==> src/rtl/wave_addr_gen_if.sv <==
// wave_addr_gen_if: command/sample-address bundle for wave_addr_gen.
//   command        4-bit frequency code from the SPI client (15 = STOP)
//   command_signal command-valid level; a rising edge issues a command
//   addr           sample address to waveform memory
//   addr_valid     high every cycle the accumulator advanced
//   wrap           one-cycle pulse after accumulator overflow
//   running        high when not stopped
//   active_code    code currently driving the accumulator
// master: the address generator.  slave: command source / memory side.
interface wave_addr_gen_if #(
  parameter int unsigned ADDR_W = 9
);
  logic [3:0]        command;
  logic              command_signal;
  logic [ADDR_W-1:0] addr;
  logic              addr_valid;
  logic              wrap;
  logic              running;
  logic [3:0]        active_code;

  modport master (
    input  command, command_signal,
    output addr, addr_valid, wrap, running, active_code
  );

  modport slave (
    output command, command_signal,
    input  addr, addr_valid, wrap, running, active_code
  );
endinterface

==> src/rtl/wave_addr_gen.sv <==
// wave_addr_gen: phase-accumulator (DDS) sample address generator.
// Turns 4-bit frequency commands into a per-clock waveform table address.
//   clk  system clock
//   rst  synchronous active-high reset
//   bus  wave_addr_gen_if.master (command, command_signal in;
//        addr, addr_valid, wrap, running, active_code out)
// Tuning word for code k is (k+1) << TW_SHIFT; code 15 stops the generator.
// Optional macro WAVE_ADDR_GEN_WRAP_SYNC_EN: frequency changes are deferred
// until the next accumulator overflow (glitch-free switching). Without it,
// changes take effect on the next cycle with phase continuity.
module wave_addr_gen #(
  parameter int unsigned ADDR_W   = 9,
  parameter int unsigned ACC_W    = 24,
  parameter int unsigned TW_SHIFT = 14
) (
  input  logic            clk,
  input  logic            rst,
  wave_addr_gen_if.master bus
);

  typedef enum logic [1:0] {
    ST_RUN,
    ST_STOP,
    ST_PENDING
  } state_t;

  state_t            state;
  logic [ACC_W-1:0]  acc;
  logic [ACC_W-1:0]  tw;
  logic [ACC_W:0]    sum;
  logic [4:0]        step_mult;
  logic [3:0]        active_code;
  logic              cs_q;
  logic              new_cmd;
  logic              carry;

`ifdef WAVE_ADDR_GEN_WRAP_SYNC_EN
  logic [3:0] pending_code;
  logic       commit;
  logic [3:0] code_eff;
`endif

  assign new_cmd   = bus.command_signal & ~cs_q;
  assign step_mult = {1'b0, active_code} + 5'd1;
  assign tw        = {{(ACC_W-5){1'b0}}, step_mult} << TW_SHIFT;
  assign sum       = {1'b0, acc} + {1'b0, tw};
  assign carry     = sum[ACC_W];

`ifdef WAVE_ADDR_GEN_WRAP_SYNC_EN
  // An overflow commits the pending code first; a command arriving on the
  // same cycle is then judged against that freshly committed code.
  always_comb begin
    commit   = (state == ST_PENDING) && carry;
    code_eff = commit ? pending_code : active_code;
  end
`endif

  assign bus.active_code = active_code;

  always_ff @(posedge clk) begin
    if (rst) begin
      cs_q           <= 1'b0;
      state          <= ST_RUN;
      acc            <= '0;
      bus.addr       <= '0;
      bus.addr_valid <= 1'b0;
      bus.wrap       <= 1'b0;
      bus.running    <= 1'b1;
      active_code    <= 4'd0;
`ifdef WAVE_ADDR_GEN_WRAP_SYNC_EN
      pending_code   <= 4'd0;
`endif
    end else begin
      cs_q <= bus.command_signal;
      case (state)
        ST_STOP: begin
          acc            <= '0;
          bus.addr       <= '0;
          bus.addr_valid <= 1'b0;
          bus.wrap       <= 1'b0;
          bus.running    <= 1'b0;
          // Restart from phase zero; the first advance is on the next cycle.
          if (new_cmd && bus.command != 4'hF) begin
            state       <= ST_RUN;
            active_code <= bus.command;
            bus.running <= 1'b1;
          end
        end
        default: begin
          acc            <= sum[ACC_W-1:0];
          bus.addr       <= sum[ACC_W-1 -: ADDR_W];
          bus.addr_valid <= 1'b1;
          bus.wrap       <= carry;
          bus.running    <= 1'b1;
`ifdef WAVE_ADDR_GEN_WRAP_SYNC_EN
          if (commit) begin
            active_code <= pending_code;
            state       <= ST_RUN;
          end
          if (new_cmd && bus.command != 4'hF) begin
            if (bus.command == code_eff) begin
              state <= ST_RUN;
            end else begin
              state        <= ST_PENDING;
              pending_code <= bus.command;
            end
          end
`else
          if (new_cmd && bus.command != 4'hF) begin
            active_code <= bus.command;
          end
`endif
          // STOP overrides the advance and drops any pending switch.
          if (new_cmd && bus.command == 4'hF) begin
            state          <= ST_STOP;
            acc            <= '0;
            bus.addr       <= '0;
            bus.addr_valid <= 1'b0;
            bus.wrap       <= 1'b0;
            bus.running    <= 1'b0;
          end
        end
      endcase
    end
  end

endmodule
==> src/flat_wrapper.sv <==
// flat-port wrapper written by rule: the top's interface ports become plain ports
module wave_addr_gen_flat 
#(
  parameter int unsigned ADDR_W   = 9,
  parameter int unsigned ACC_W    = 24,
  parameter int unsigned TW_SHIFT = 14
)
  (clk, rst, bus_command, bus_command_signal, bus_addr, bus_addr_valid, bus_wrap, bus_running, bus_active_code);
  wave_addr_gen_if #(.ADDR_W(ADDR_W)) bus_i ();
  input  logic clk;
  input  logic rst;
  input wire logic [$bits(bus_i.command)-1:0] bus_command;
  input wire logic [$bits(bus_i.command_signal)-1:0] bus_command_signal;
  output wire logic [$bits(bus_i.addr)-1:0] bus_addr;
  output wire logic [$bits(bus_i.addr_valid)-1:0] bus_addr_valid;
  output wire logic [$bits(bus_i.wrap)-1:0] bus_wrap;
  output wire logic [$bits(bus_i.running)-1:0] bus_running;
  output wire logic [$bits(bus_i.active_code)-1:0] bus_active_code;
  assign bus_i.command = bus_command;
  assign bus_i.command_signal = bus_command_signal;
  assign bus_addr = bus_i.addr;
  assign bus_addr_valid = bus_i.addr_valid;
  assign bus_wrap = bus_i.wrap;
  assign bus_running = bus_i.running;
  assign bus_active_code = bus_i.active_code;
  wave_addr_gen #(.ADDR_W(ADDR_W), .ACC_W(ACC_W), .TW_SHIFT(TW_SHIFT)) u_core (.clk(clk), .rst(rst), .bus(bus_i));
endmodule
==> config.mk <==
export PLATFORM = ihp-sg13g2
export DESIGN_NAME = wave_addr_gen_flat
export DESIGN_NICKNAME = d
export VERILOG_FILES = /design/src/rtl/wave_addr_gen_if.sv /design/src/rtl/wave_addr_gen.sv /design/src/flat_wrapper.sv
export SDC_FILE = /design/constraint.sdc
export NUM_CORES = 1
export LEC_CHECK = 0
export ABC_AREA = 1
export BUFFER_PORTS_ARGS = -buffer_cell sg13g2_buf_2
export CORE_AREA = 30 30 93 96
export CTS_BUF_LIST = sg13g2_buf_8 sg13g2_buf_16
export DETAILED_ROUTE_END_ITERATION = 6
export DIE_AREA = 0 0 123 126
export PLACE_DENSITY = 0.7
export SYNTH_ARGS = -nofsm -noshare
export SYNTH_HDL_FRONTEND = slang
export SYNTH_SLANG_ARGS = --single-unit
==> constraint.sdc <==
create_clock -name clk -period 1.2 [get_ports clk]
set_input_delay 0 -clock clk [delete_from_list [all_inputs] [get_ports clk]]
set_output_delay 0 -clock clk [all_outputs]
set_load 0.005 [all_outputs]
Word-level counts from Yosys, hierarchy flattened
Cells that the tools add are included.
{ "word_totals": {"reg_bits": 43, "inputBits": 7, "output_inout_bits": 16, "elab_cells": 28} }
{ "op_classes": {"n_addsub": 2, "eq_ne": 4, "mux": 6, "n_bitwise": 2, "n_reduce_logical": 6} }
{ "ops": {"columns": ["op", "count"], "rows": [
  ["24-bit by 19-bit adder with 25-bit output", 1],
  ["2-bit two-way mux", 3],
  ["4-bit by 1-bit adder with 5-bit output (second input constant)", 1],
  ["4-bit equality test (second input constant)", 1],
  ["4-bit inequality test (second input constant)", 1],
  ["1-bit two-way mux", 3],
  ["3-bit OR reduction", 1],
  ["2-bit by 1-bit equality test with 1-bit output (second input constant)", 1],
  ["1-bit logical AND", 2],
  ["2-bit by 1-bit inequality test with 1-bit output (second input constant)", 1],
  ["2-bit AND reduction", 1],
  ["2-bit nonzero test", 1],
  ["2-bit OR reduction", 1],
  ["1-bit bitwise AND", 1],
  ["1-bit NOT", 1]
]} }

Logic depth before layout (Yosys ltp)
Gate-level depths: netlist of run 1.
{ "logic_depth": {"depth_word": 5, "mapped_depth": 15, "mapped_depth_nobuf": 15} }

Least setup slack after synthesis of run 1
OpenSTA, ideal clock, no wires.
{ "synth_timing": {"path_type": "flip-flop to flip-flop", "from": "register u_core.active_code[1], in the netlist u_core.bus.active_code[1]", "to": "register u_core.bus.addr[8] (netlist name)", "setup_time_ns": 0.121, "t_arrival_ns": 1.231, "required_ns": 1.079, "slack_ns": -0.152, "stages_incl_launch_ff": 14, "n_path_buf": 0, "period_less_slack_ns": 1.352, "cell_sequence": "dfrbpq_1 > nand3_1 > nand3_1 > nand2_2 > o21ai_1 > nand2_2 > nand2_2 > nand2_2 > nand2_2 > nand3_1 > nor2b_2 > nand2_2 > nand2b_2 > nor2b_1"} }
{ "synth_via": {"elab_chain_len": 2} }
{ "synth_lines": {"columns": ["element", "line_no", "source"], "rows": [
  ["from (decl)", "wave_addr_gen.sv:32", "logic [3:0] active_code;"],
  ["from (signal assigned)", "wave_addr_gen.sv:85", "active_code <= bus.command;"],
  ["from (signal assigned)", "wave_addr_gen.sv:110", "active_code <= bus.command;"],
  ["4-bit by 1-bit adder with 5-bit output", "wave_addr_gen.sv:44", "assign step_mult = {1'b0, active_code} + 5'd1;"],
  ["24-bit by 19-bit adder with 25-bit output", "wave_addr_gen.sv:46", "assign sum = {1'b0, acc} + {1'b0, tw};"]
]} }
Every way passes these cells.
A chain may end at the register's enable or synchronous reset.

Worst setup path in the final report of run 1
{ "layout_timing": {"from": "register u_core.active_code[1], in the netlist u_core.bus.active_code[1]", "to": "register u_core.bus.addr[2] (netlist name)"} }
{ "layout_via": {"elab_chain_len": 2} }
{ "layout_lines": {"columns": ["element", "line_no"], "rows": [
  ["4-bit by 1-bit adder with 5-bit output", "wave_addr_gen.sv:44"],
  ["24-bit by 19-bit adder with 25-bit output", "wave_addr_gen.sv:46"]
]} }
Every way passes these cells.

==> reports/summary.md, run 1 <==
The flow ran to the end, but the final reports show violations. The checks that failed: setup timing. Of the total power, the clock network draws 29.8%. Clock-pin slew was measured on the worst setup and hold paths at 0.02 ns.

The tools report the number of max-fanout violations in the final report as 0. The die covers 15500 um2. Of the total power, the share spent switching nets is 17.92%. The tools report the critical register-to-register path startpoint as u_core.bus.active_code[1].

The register area was 936.2 um2. Timing analysis after detailed placement gives a worst setup slack of -0.2019 ns. The most common cell in the synthesized netlist is dfrbpq_1. The tools report the via count of the first global-routing pass as 885.

The first global-routing pass estimated 5.752 mm of wire. Summed over all nets, the switching power comes to 0.2875 mW. For this run, the leading register cell type out of synthesis is dfrbpq_1.

Counting every sink on the clock net gives 19. The CTS root buffer is buf_8. The longest clock path from root to sink contains 2 buffers. Share of the yosys chip area belonging to registers: 54.40%. STA puts the critical path data required time at 1.22 ns. The net count of the finished layout is 202. Summing all multi-input logic gate instances after layout gives 658.6 um2. The count of endpoints failing hold in the final timing report was 0; the placer's final routability congestion estimate was 0.4916.

The tools report the start point of the critical path as u_core.bus.active_code[1]. In this run the remaining antenna-violating nets after routing total 0. Half-perimeter wire length of the detailed placement result: 2.551 mm. The logs give 0 for the total count of max-transition violations in the final report and 0 for the post-detailed-route DRC marker count. At the later pin of the worst-skew pair, clock insertion delay measures 0.14 ns. The via density per instance works out to 4.477. Relative to the synthesized area, the layout overhead comes to 46.13%.

For the worst setup slack after layout, the log shows -0.2570 ns. In this run the mean area of a mapped cell was 15.28 um2. TritonCTS built the clock tree. The worst setup path is launched from a register. The actual slew at the worst max-slew pin works out to 0.1787 ns.

Unique cell type count in the Yosys netlist: 19. In the final layout, the share of cells above drive strength 1 is 26.67%. Before antenna repair, the detailed router went through 4 iterations. The CTS buffer count was 5. The number of antenna violations at the first check in global routing was 0; the number of instances in the synthesized netlist was 112. The logs give 873 for the total number of vias and 0 for the total of max-cap violations. The critical path is of the reg -> reg type. The height of the die came out at 126 um.

The worst hold path belongs to the class in -> reg. For this floorplan the total number of well-tap instances is 0. Dividing the detail-routed wire length by the instance count gives 18.09 um. Summed over all instances, the cell type with the most area after synthesis is dfrbpq_1. Setup violations remaining at the end of the flow were counted as 8. Between clock sinks in the finished design, the worst skew comes to 0.001908 ns. At the worst endpoint, the arrival time is 1.48 ns.

The tools report the startpoint of the lowest-slack hold path as rst. Summing internal, switching and leakage power gives 1.604 mW. In this run the static leakage power is 107.7 nW. In this run the biggest area consumer among cell types represents 54.40% of the synthesized area.

The sequential share of power is 57.6%. By area the synthesized netlist is led by dfrbpq_1 (54%), o21ai_1 (5.3%), inv_1 (5.1%), nor2_1 (5.1%), buf_1 (3.8%). After layout, the worst path uses 121.4% of the clock period. The tools report the wire length after detailed routing as 3.528 mm. The worst max-slew margin expressed relative to the limit was 92.87%; the initial core utilization was 42.67%.

Setup repair after global routing could not meet its margin everywhere. The worst hold slack across all endpoints came out at 0.01109 ns. The capturing element type of the critical path was a register.

For the internal power, the log shows 1.317 mW. After global routing the overflow that remains totals 0. Buffers placed on the I/O ports in this run total 22. The floorplan has 17 rows.

The logs give 62.35% for the final design utilization and 12.7% for the part of the total power dissipated in combinational logic. Across every metal layer, demand over resource in global routing totals 3.460%. The tools report the final total negative setup slack as -1.382 ns. Pin placement for this block handled 23 I/O pins. The total non-filler cell area in the finished layout came out at 2500 um2.

The tools report the H-tree depth as 2. The tools report the number of synthesis warnings as 1. The logs give 41 for the number of DRC markers in iteration 0 and 0 for the count of antenna diodes in the layout.

The core region area is 4010 um2, and the number of placed cells counting well taps is 167. Counting I/O delays and the setup requirement, the final critical path takes 1.457 ns. In the synthesized netlist, the cells that appear most often are dfrbpq_1 (19), inv_1 (16), nor2_1 (12). VDD sags by at most 0.005965 V. The ratio of total power to cell area was 641.6 nW/um2; the width of the die was 123 um. The critical-path maximum fanout works out to 4. Entering global routing, the biggest net connects 8 pins.

The tools report the number of standard cells in the layout, taps in and fillers out as 195. The filler cell count in the final layout was 222. Static timing analysis puts the maximum clock frequency at 686.4 MHz. The logs give 2154 um2 for the post-placement cell area and 1711 um2 for the area of the mapped netlist. Synthesized flop and latch total: 19.
## final timing paths
path                         to  slack [ns]  cells after the start
max          u_core.bus.addr[2]       -0.26                     15
min                 u_core.cs_q        0.01                      2
max reg2reg  u_core.bus.addr[2]       -0.26                     15
min reg2reg     u_core.bus.wrap        0.32                      2
## power groups by stage
stage / combinational [mW] / clock (mW) / sequential [mW]
2_1_floorplan: 0.0904 / 0 / 0.927
3_3_place_gp: 0.160 / 0 / 0.928
3_5_place_dp: 0.166 / 0 / 0.930
4_1_cts: 0.202 / 0.492 / 0.924
5_1_grt: 0.225 / 0.519 / 0.927
6_report: 0.203 / 0.477 / 0.924
## what timing repair did
item / in CTS / in global routing
pin swaps: 7 / 6
gates resized for setup: 10 / 5
setup buffers: 32 / 5
hold buffers: 0 / 0
setup endpoints to repair: 5 / 8
## flip-flops by register name (all words and copies together), names as in the netlist
name                    count
u_core.acc                  1
u_core.bus.addr_valid       1
u_core.bus.addr             9
u_core.bus.active_code      4
u_core.cs_q                 1
u_core.state                1
u_core.bus.wrap             1
u_core.bus.running          1
## critical path, stage by stage (launching register included)
cell      delay, ns
dfrbpq_2       0.19
nand3_1        0.18
buf_1          0.12
nand2_1        0.04
nand2_1        0.06
nand2_2        0.04
o21ai_1        0.10
buf_1          0.09
buf_1          0.06
buf_1          0.06
buf_1          0.07
buf_1          0.06
buf_1          0.06
buf_2          0.07
o21ai_1        0.10
nor2b_1        0.05
## layout make-up
class	count	share of cell area, %
clock buffers	5	4.717
repair buffers	67	21.92
flip-flops and latches	19	37.45
multi-input cells	67	26.34
clock inverters	2	0.4354
tie cells	19	5.515
inverters	16	3.628
## layout by cell type (no fill, tap or decap), drive strengths merged
cell type,n
inv,18
nor2,12
dfrbpq,19
nand2b,2
xnor2,3
o21ai,10
nand2,15
xor2,1
nor2b,6
tiehi,19
nor3,6
buf,72
nand4,1
nand3,4
a21oi,7
## per-layer routing
metal,vias to the layer above,track usage (%),wire length [um]
Metal4,0,0,133
Metal2,348,9.949,2075
Metal1,507,-,-
Metal5,-,0,0
Metal3,18,4.593,1318
## kinds of logic (layout without fill, tap and decap cells)
kind of cell	Yosys count	count (layout)	synth area share, %
other	1	19	0.4242
and+or+nand+nor	46	46	23.86
AOI/OAI and AO/OA	17	17	9.014
buffers and inverters	25	90	8.908
DFF	19	19	54.40
xor gates and xnor gates	4	4	3.393
Note: power is estimated with default switching activity, not from simulation.
==> run 2, diff against run 1 <==
Settings changed: PLACE_DENSITY 0.7 to 0.71, SKIP_LAST_GASP set to 1.
==> run 2 against run 1 <==
  * The flow still finishes with violations (setup timing)
  * Clock power barely moved
  * Register-to-register slack improved by 0.04 ns
  * Sequential share of layout area rose by 2.1 points
  * Highest routed layer unchanged
  * Critical path depth fell by 3
  * Clock skew barely moved
  * Largest cell class unchanged
  * Critical endpoint is now u_core.bus.wrap
==> reports/summary.md, run 2 (synthesis gave the netlist of run 1 again) <==
After routing the design area is 2370 um2. For the pin with the worst max-slew slack, the measured transition is 0.1451 ns. The count of input and output buffers works out to 22. The tools report the maximum number of pins on one net before global-route repair as 8.

TritonCTS built the clock tree. Setup repair after global routing could not meet its margin everywhere. The setup path with the least slack is of type reg -> reg. The overall die area is 15500 um2.

The worst hold path depth was 2; the clock skew after layout was 0.001973 ns. The multi-input combinational cells in the finished layout cover a total of 665.9 um2. The total count of max-transition violations in the final report was 0; the half-perimeter wire length of the detailed placement result was 2.514 mm. In this run the tightest slew margin relative to its limit is 94.21%.

Dividing total power by cell area gives a power density of 667.1 nW/um2. The run gives 1.21 ns as the critical path data required time. The tools report the capturing element type of the critical path as a register. The later-pin clock latency in the skew report came out at 0.14 ns.

The logs give 2.983% for the overall global routing resource usage and 167 for the number of placed cells counting well taps. The classification of the worst-slack hold path is in -> reg. In the final layout, flip-flops and latches occupy 936.2 um2.

The arrival time at the worst endpoint was 1.43 ns. After detailed routing, the Metal4 layer carries 59 um of wire. In the layout the commonest cells are buf_1 (29), buf_2 (22), tiehi (19). Across all hold checks on the routed design, the worst slack comes to 0.01282 ns. In the final timing run, aggregate negative setup slack is -0.8838 ns. Counting every sink on the clock net gives 19.

The routed length on Metal2 is 1.975 mm, and the deepest clock path buffer count is 2. Ranked by flip-flop count, first place goes to u_core.bus.addr. IR analysis of the VDD net gives a maximum drop of 0.006495 V.

Along the worst path, the maximum fanout reaches 4. The run gives 0 as the total number of tap cells. The area growth from synthesis to layout is 38.49%. The count of endpoints failing hold in the final timing report is 0, and the wire length after detailed routing is 3.192 mm. The global-route wire length before repair was 4.989 mm. The design draws 1.581 mW. 23 I/O pins were placed. The worst setup path is launched from a register. For this run, the top clock speed supported by timing is 706.0 MHz. The total of max-cap violations came out at 0.

Routed signal wires occupy layers up through Metal4. The largest registers in the layout are u_core.bus.addr (9), u_core.bus.active_code (4). The number of antenna violations at the first check in global routing was 0. The run gives 42.67% as the initial core utilization. Counting I/O delays and the setup requirement, the final critical path takes 1.416 ns. The final net count is 186, and the number of standard cells in the layout, taps in and fillers out is 179.

The via density per instance is 4.553. The root buffer cell chosen for the clock tree is buf_8. At the end of routability-driven placement, the weighted congestion stood at 0.4817.

The logs give -0.2164 ns for the worst setup slack after layout and 1.157 mm for the routed length on Metal3. The total leakage power was 115.4 nW; the via count of the first global-routing pass was 839. The layout has 224 filler cells.

The number of antenna diodes in the final layout is 0. The clock-pin transition on the worst setup and hold timing paths was 0.03 ns. The routed layout has 815 vias. The library cell used most frequently in the layout, excluding fill and tap cells, is buf_1. Hold repair after CTS inserted 0 buffers. The number of max-fanout violations in the final report was 0. The height of the die was 126 um. The floorplan step defined a core boundary enclosing 4010 um2. The final reports fail on setup timing. For this run, design rule violations remaining after detail routing come to 0.

Summed over all layers, the global routing overflow is 0. TritonCTS created 5 clock buffers. The depth of the worst register-to-register path was 12; the fraction of layout instances using a drive strength above 1 was 27.93%. After layout, the worst path uses 118.0% of the clock period.

The flow ran to the end, but the final reports show violations. Once placement finished, the instance area stood at 2154 um2. The flip-flop count of the largest register, all copies and words added came out at 9. Before antenna repair, the detailed router went through 4 iterations. After detailed routing, the average wire length per cell comes to 17.83 um. Final antenna-violating net count: 0.

The width of the die is 123 um, and the number of DRC markers in iteration 0 is 42. The tools report the row count as 17. The clock tree synthesis step divided the H-tree into 2 levels. Setup violations remaining at the end of the flow were counted as 5.
[run 2: changes by cell type in the layout (fill, tap and decap cells not counted)]
cell,previous run,this run
nand2_1,8,6
buf_8,6,5
nand2_2,7,9
buf_1,41,29
buf_2,25,22
[run 2: report_power, final]
part | switching [mW] | internal, mW
Combinational | 0.0977 | 0.0811
Clock | 0.168 | 0.311
Sequential | 0.0151 | 0.908
Total | 0.280 | 1.30
[run 2: routing by layer]
| layer | vias to the layer above | GRT usage (%) |
|---|---|---|
| Metal1 | 475 | - |
| Metal2 | 328 | 8.396 |
| Metal3 | 12 | 4.097 |
| Metal4 | 0 | 0 |
| Metal5 | - | 0 |
[run 2: final timing paths]
check,from,end,slack (ns)
setup / recovery,u_core.bus.active_code[1],u_core.bus.wrap,-0.22
hold / removal,rst,u_core.cs_q,0.01
setup reg to reg,u_core.bus.active_code[1],u_core.bus.wrap,-0.22
hold reg to reg,u_core.bus.addr[8],u_core.bus.wrap,0.31
[run 2: what timing repair did]
action                                  in CTS  in global routing
setup buffers                                9                  3
resized for setup                            5                  7
endpoints found under the hold margin        0                  0
endpoints found under the setup margin       5                  7
pin swaps                                    1                  9
[run 2: worst max-delay path, stage by stage (launching register included)]
cell,delay (ns)
dfrbpq_2,0.19
nand3_1,0.15
nand3_1,0.11
nand2_2,0.08
o21ai_1,0.14
nand2_2,0.08
nand2_2,0.04
nand2_2,0.05
nand2_2,0.04
nand3_1,0.10
nor2b_2,0.11
nand3_1,0.12
nor2_1,0.07
[run 2: final cells by class]
class / count / share of cell area [%]
Tie cell: 19 / 5.819
Multi-Input combinational cell: 67 / 28.10
Clock inverter: 2 / 0.4594
Sequential cell: 19 / 39.51
Clock buffer: 5 / 4.977
Inverter: 16 / 3.828
Timing Repair Buffer: 51 / 17.30
[run 2: metrics by stage]
| step | setup slack, ns | util [%] |
|---|---|---|
| 5_1_grt | -0.4011 | 59.10 |
| 3_3_place_gp | -0.1363 | 53.71 |
| 6_report | -0.2164 | 59.10 |
| 2_1_floorplan | -0.1031 | - |
| 3_5_place_dp | -0.1832 | 53.71 |
| 4_1_cts | -0.1962 | 59.14 |
==> run 3, diff against run 2 <==
Settings changed: BUFFER_PORTS_ARGS -buffer_cell sg13g2_buf_2 to -buffer_cell sg13g2_buf_4, RECOVER_POWER set to 50.
==> run 3 against run 2 <==
  * The flow still finishes with violations (setup timing)
  * Sequential share of layout area decreased by 2.0 points
  * Core utilization up 3.2 points
  * Global-route usage is 0.090 points higher
  * Routed wire length grew 7.5%
  * Sequential power is essentially flat
  * Via count grew 2.9%
  * Cell count rose by 2.8%
==> reports/summary.md, run 3 (synthesis gave the netlist of run 1 again) <==
The run finished, with violations left. The final reports fail on setup timing. The final layout contains 191 nets. The tools report the CTS root buffer as buf_8. The CTS buffer count came out at 5. The top register by number of flip-flops was u_core.bus.addr. 23 I/O pins were placed. The width of the die is 123 um. Setup repair after global routing could not meet its margin everywhere. The setup slack of the most critical reg-to-reg path was -0.30 ns; the critical-path maximum fanout was 4. The logs give 1.21 ns for the critical path data required time and 0 for the count of antenna diodes in the layout. The kind of cell with the highest combined delay along the critical path is simple AND/OR/NAND/NOR gates. The maximum resistive drop on vdd is 0.004967 V.

The terminating pin of the worst hold path was u_core.cs_q. The worst path uses 124.8% of the clock period. Across the routed clock network, the largest skew measured is 0.002865 ns.

On the final layout, the worst hold slack is 0.005148 ns. The worst setup path is captured at a register. The logs give 0 for the total count of max-transition violations in the final report and 936.2 um2 for the register area.

In the final layout, the multi-input gates occupy 636.9 um2. The number of DRC markers in iteration 0 is 57, and the total non-filler cell area in the finished layout is 2498 um2. The run gives 0 as the number of antenna violations at the first check in global routing. The post-placement cell area came out at 2284 um2. The worst setup timing slack at the placement stage is -0.2285 ns, and the wire length after detailed routing is 3.430 mm.

The flip-flop count of the largest register, all copies and words added was 9; the hold buffer count at cts was 0. For this run, the top clock speed supported by timing is 667.8 MHz. Measured along the y axis, the die boundary spans 126 um. After detailed routing, the number of remaining DRC violations is 0. After legalization and detailed placement, the total HPWL measured 2.634 mm. For this design, the slowest cell found on the critical path is dfrbpq_2. The number of max-fanout violations in the final report is 0. The worst register-to-register path ends at u_core.bus.wrap. The run gives 15500 um2 as the overall die area. The min-delay analysis places its worst path in the category in -> reg. Maximum number of pins on one net before global-route repair: 8.

Of the cells placed in the final design, the portion with a size suffix greater than 1 is 19.57%. The run gives 0 as the count of endpoints failing hold in the final timing report. STA classifies the critical path startpoint as a register.

In this run the number of H-tree levels came out at 2. The critical path is of the reg -> reg type. The tools report the start point of the critical path as u_core.bus.active_code[1]. The tools report the total number of tap cells as 0. In the final layout, the registers with the most flip-flops are u_core.bus.addr (9), u_core.bus.active_code (4). For the global-route wire length before repair, the log shows 5.090 mm.

Setup violations remaining at the end of the flow were counted as 6. Once layout is complete, the cells apart from fillers number 184. In this run the core area contains 17 standard-cell rows. The arrival time at the worst endpoint was 1.51 ns; the core region area was 4010 um2.

Cells fill 62.31% of the core in the end. The routed length per instance works out to 18.64 um. The depth of the worst register-to-register path is 15, and the first-pass iteration count of the detailed router is 4. The worst setup slack after layout came out at -0.2974 ns.

In this run the deepest clock path goes through 2 buffers. In the layout the commonest cells are buf_1 (31), tiehi (19), inv_1 (18). Summing over every cut layer, the via total after detailed routing is 839. In this design, the stage delay of the slowest critical-path cell is 0.19 ns.

The total leakage power is 109.6 nW, and the actual slew at the worst max-slew pin is 0.1670 ns. The clock-pin transition on the worst setup and hold timing paths came out at 0.03 ns. The logs give 834 for the via count of the first global-routing pass and 0.4818 for the placer's final routability congestion estimate. The library cell used most frequently in the layout, excluding fill and tap cells, is buf_1. TritonCTS built the clock tree. The total of max-cap violations was 0; the via density per instance was 4.560.

The count of input and output buffers came out at 22. The detail route stage leaves a number of antenna-violating nets equal to 0. Overall global routing resource usage: 3.073%.

The critical path buffer and inverter count was 1; the final critical delay including setup and external delays was 1.497 ns. After routing, the total negative slack on setup checks comes to -1.262 ns. The worst hold path depth is 2. Global routing finished with a remaining overflow of 0.

Headroom to the max-slew limit came out at 93.34%. The number of clock sinks is 19, and the sum of internal, switching and leakage power is 1.604 mW. Traced cell by cell, the critical path runs through buf_2, nand2_1, nand2_1, nand2_1, nand2_2, nand2_2, o21ai_1, nand2_2, nand2_2, nand2_2, nand2_2, nand3_1, nor2b_2, nand3_1, nor2_1. Startpoint of the lowest-slack hold path: rst. Including well taps, the total number of placed cells is 168. In this run the critical register-to-register path is launched from u_core.bus.active_code[1]. The ratio of total power to cell area was 642.0 nW/um2; the initial core utilization was 42.67%. The post-synthesis to final-layout area growth is 46.02%, and the filler cell count in the final layout is 211.

The later-pin clock latency in the skew report was 0.14 ns. In this design, the critical path's most frequently occurring cell is nand2_2.
-- run 3: cell count changes in the layout (fill, tap and decap cells not counted), moves of 3 or more --
cell	change
nor3_1	+3
nor3_2	-3
buf_2	-19
buf_4	+12
dlygate4sd2_1	+10
-- run 3: power by group --
group	switching [mW]	internal (mW)
sequential	0.0155	0.908
combinational	0.101	0.104
clock	0.165	0.311
total	0.281	1.32
-- run 3: area by class of cell --
cell class	count	share of cell area [%]
sequential	19	37.47
multi-input combinational	67	25.49
timing repair buffer	56	22.88
tie	19	5.519
clock buffer	5	4.720
inverter	16	3.486
clock inverter	2	0.4357
-- run 3: worst max-delay path by stage --
stage                              end  slack (ns)  depth (start not counted)
floorplan           u_core.bus.addr[8]       -0.10                         13
global placement    u_core.bus.addr[8]       -0.14                         14
detailed placement     u_core.bus.wrap       -0.23                         13
CTS                    u_core.bus.wrap       -0.22                         13
global route           u_core.bus.wrap       -0.43                         10
finish                 u_core.bus.wrap       -0.30                         15
-- run 3: repair_timing --
action | in CTS | in global routing
gates resized for setup | 3 | 3
setup buffers | 6 | 5
pin swaps | 6 | 7
endpoints found under the setup margin | 5 | 7
-- run 3: routing by layer --
metal	GRT usage (%)	vias to the layer above	wire (um)
Metal5	0	-	0
Metal4	0	0	133
Metal3	4.255	22	1252
Metal2	8.605	328	2044
Metal1	-	489	-
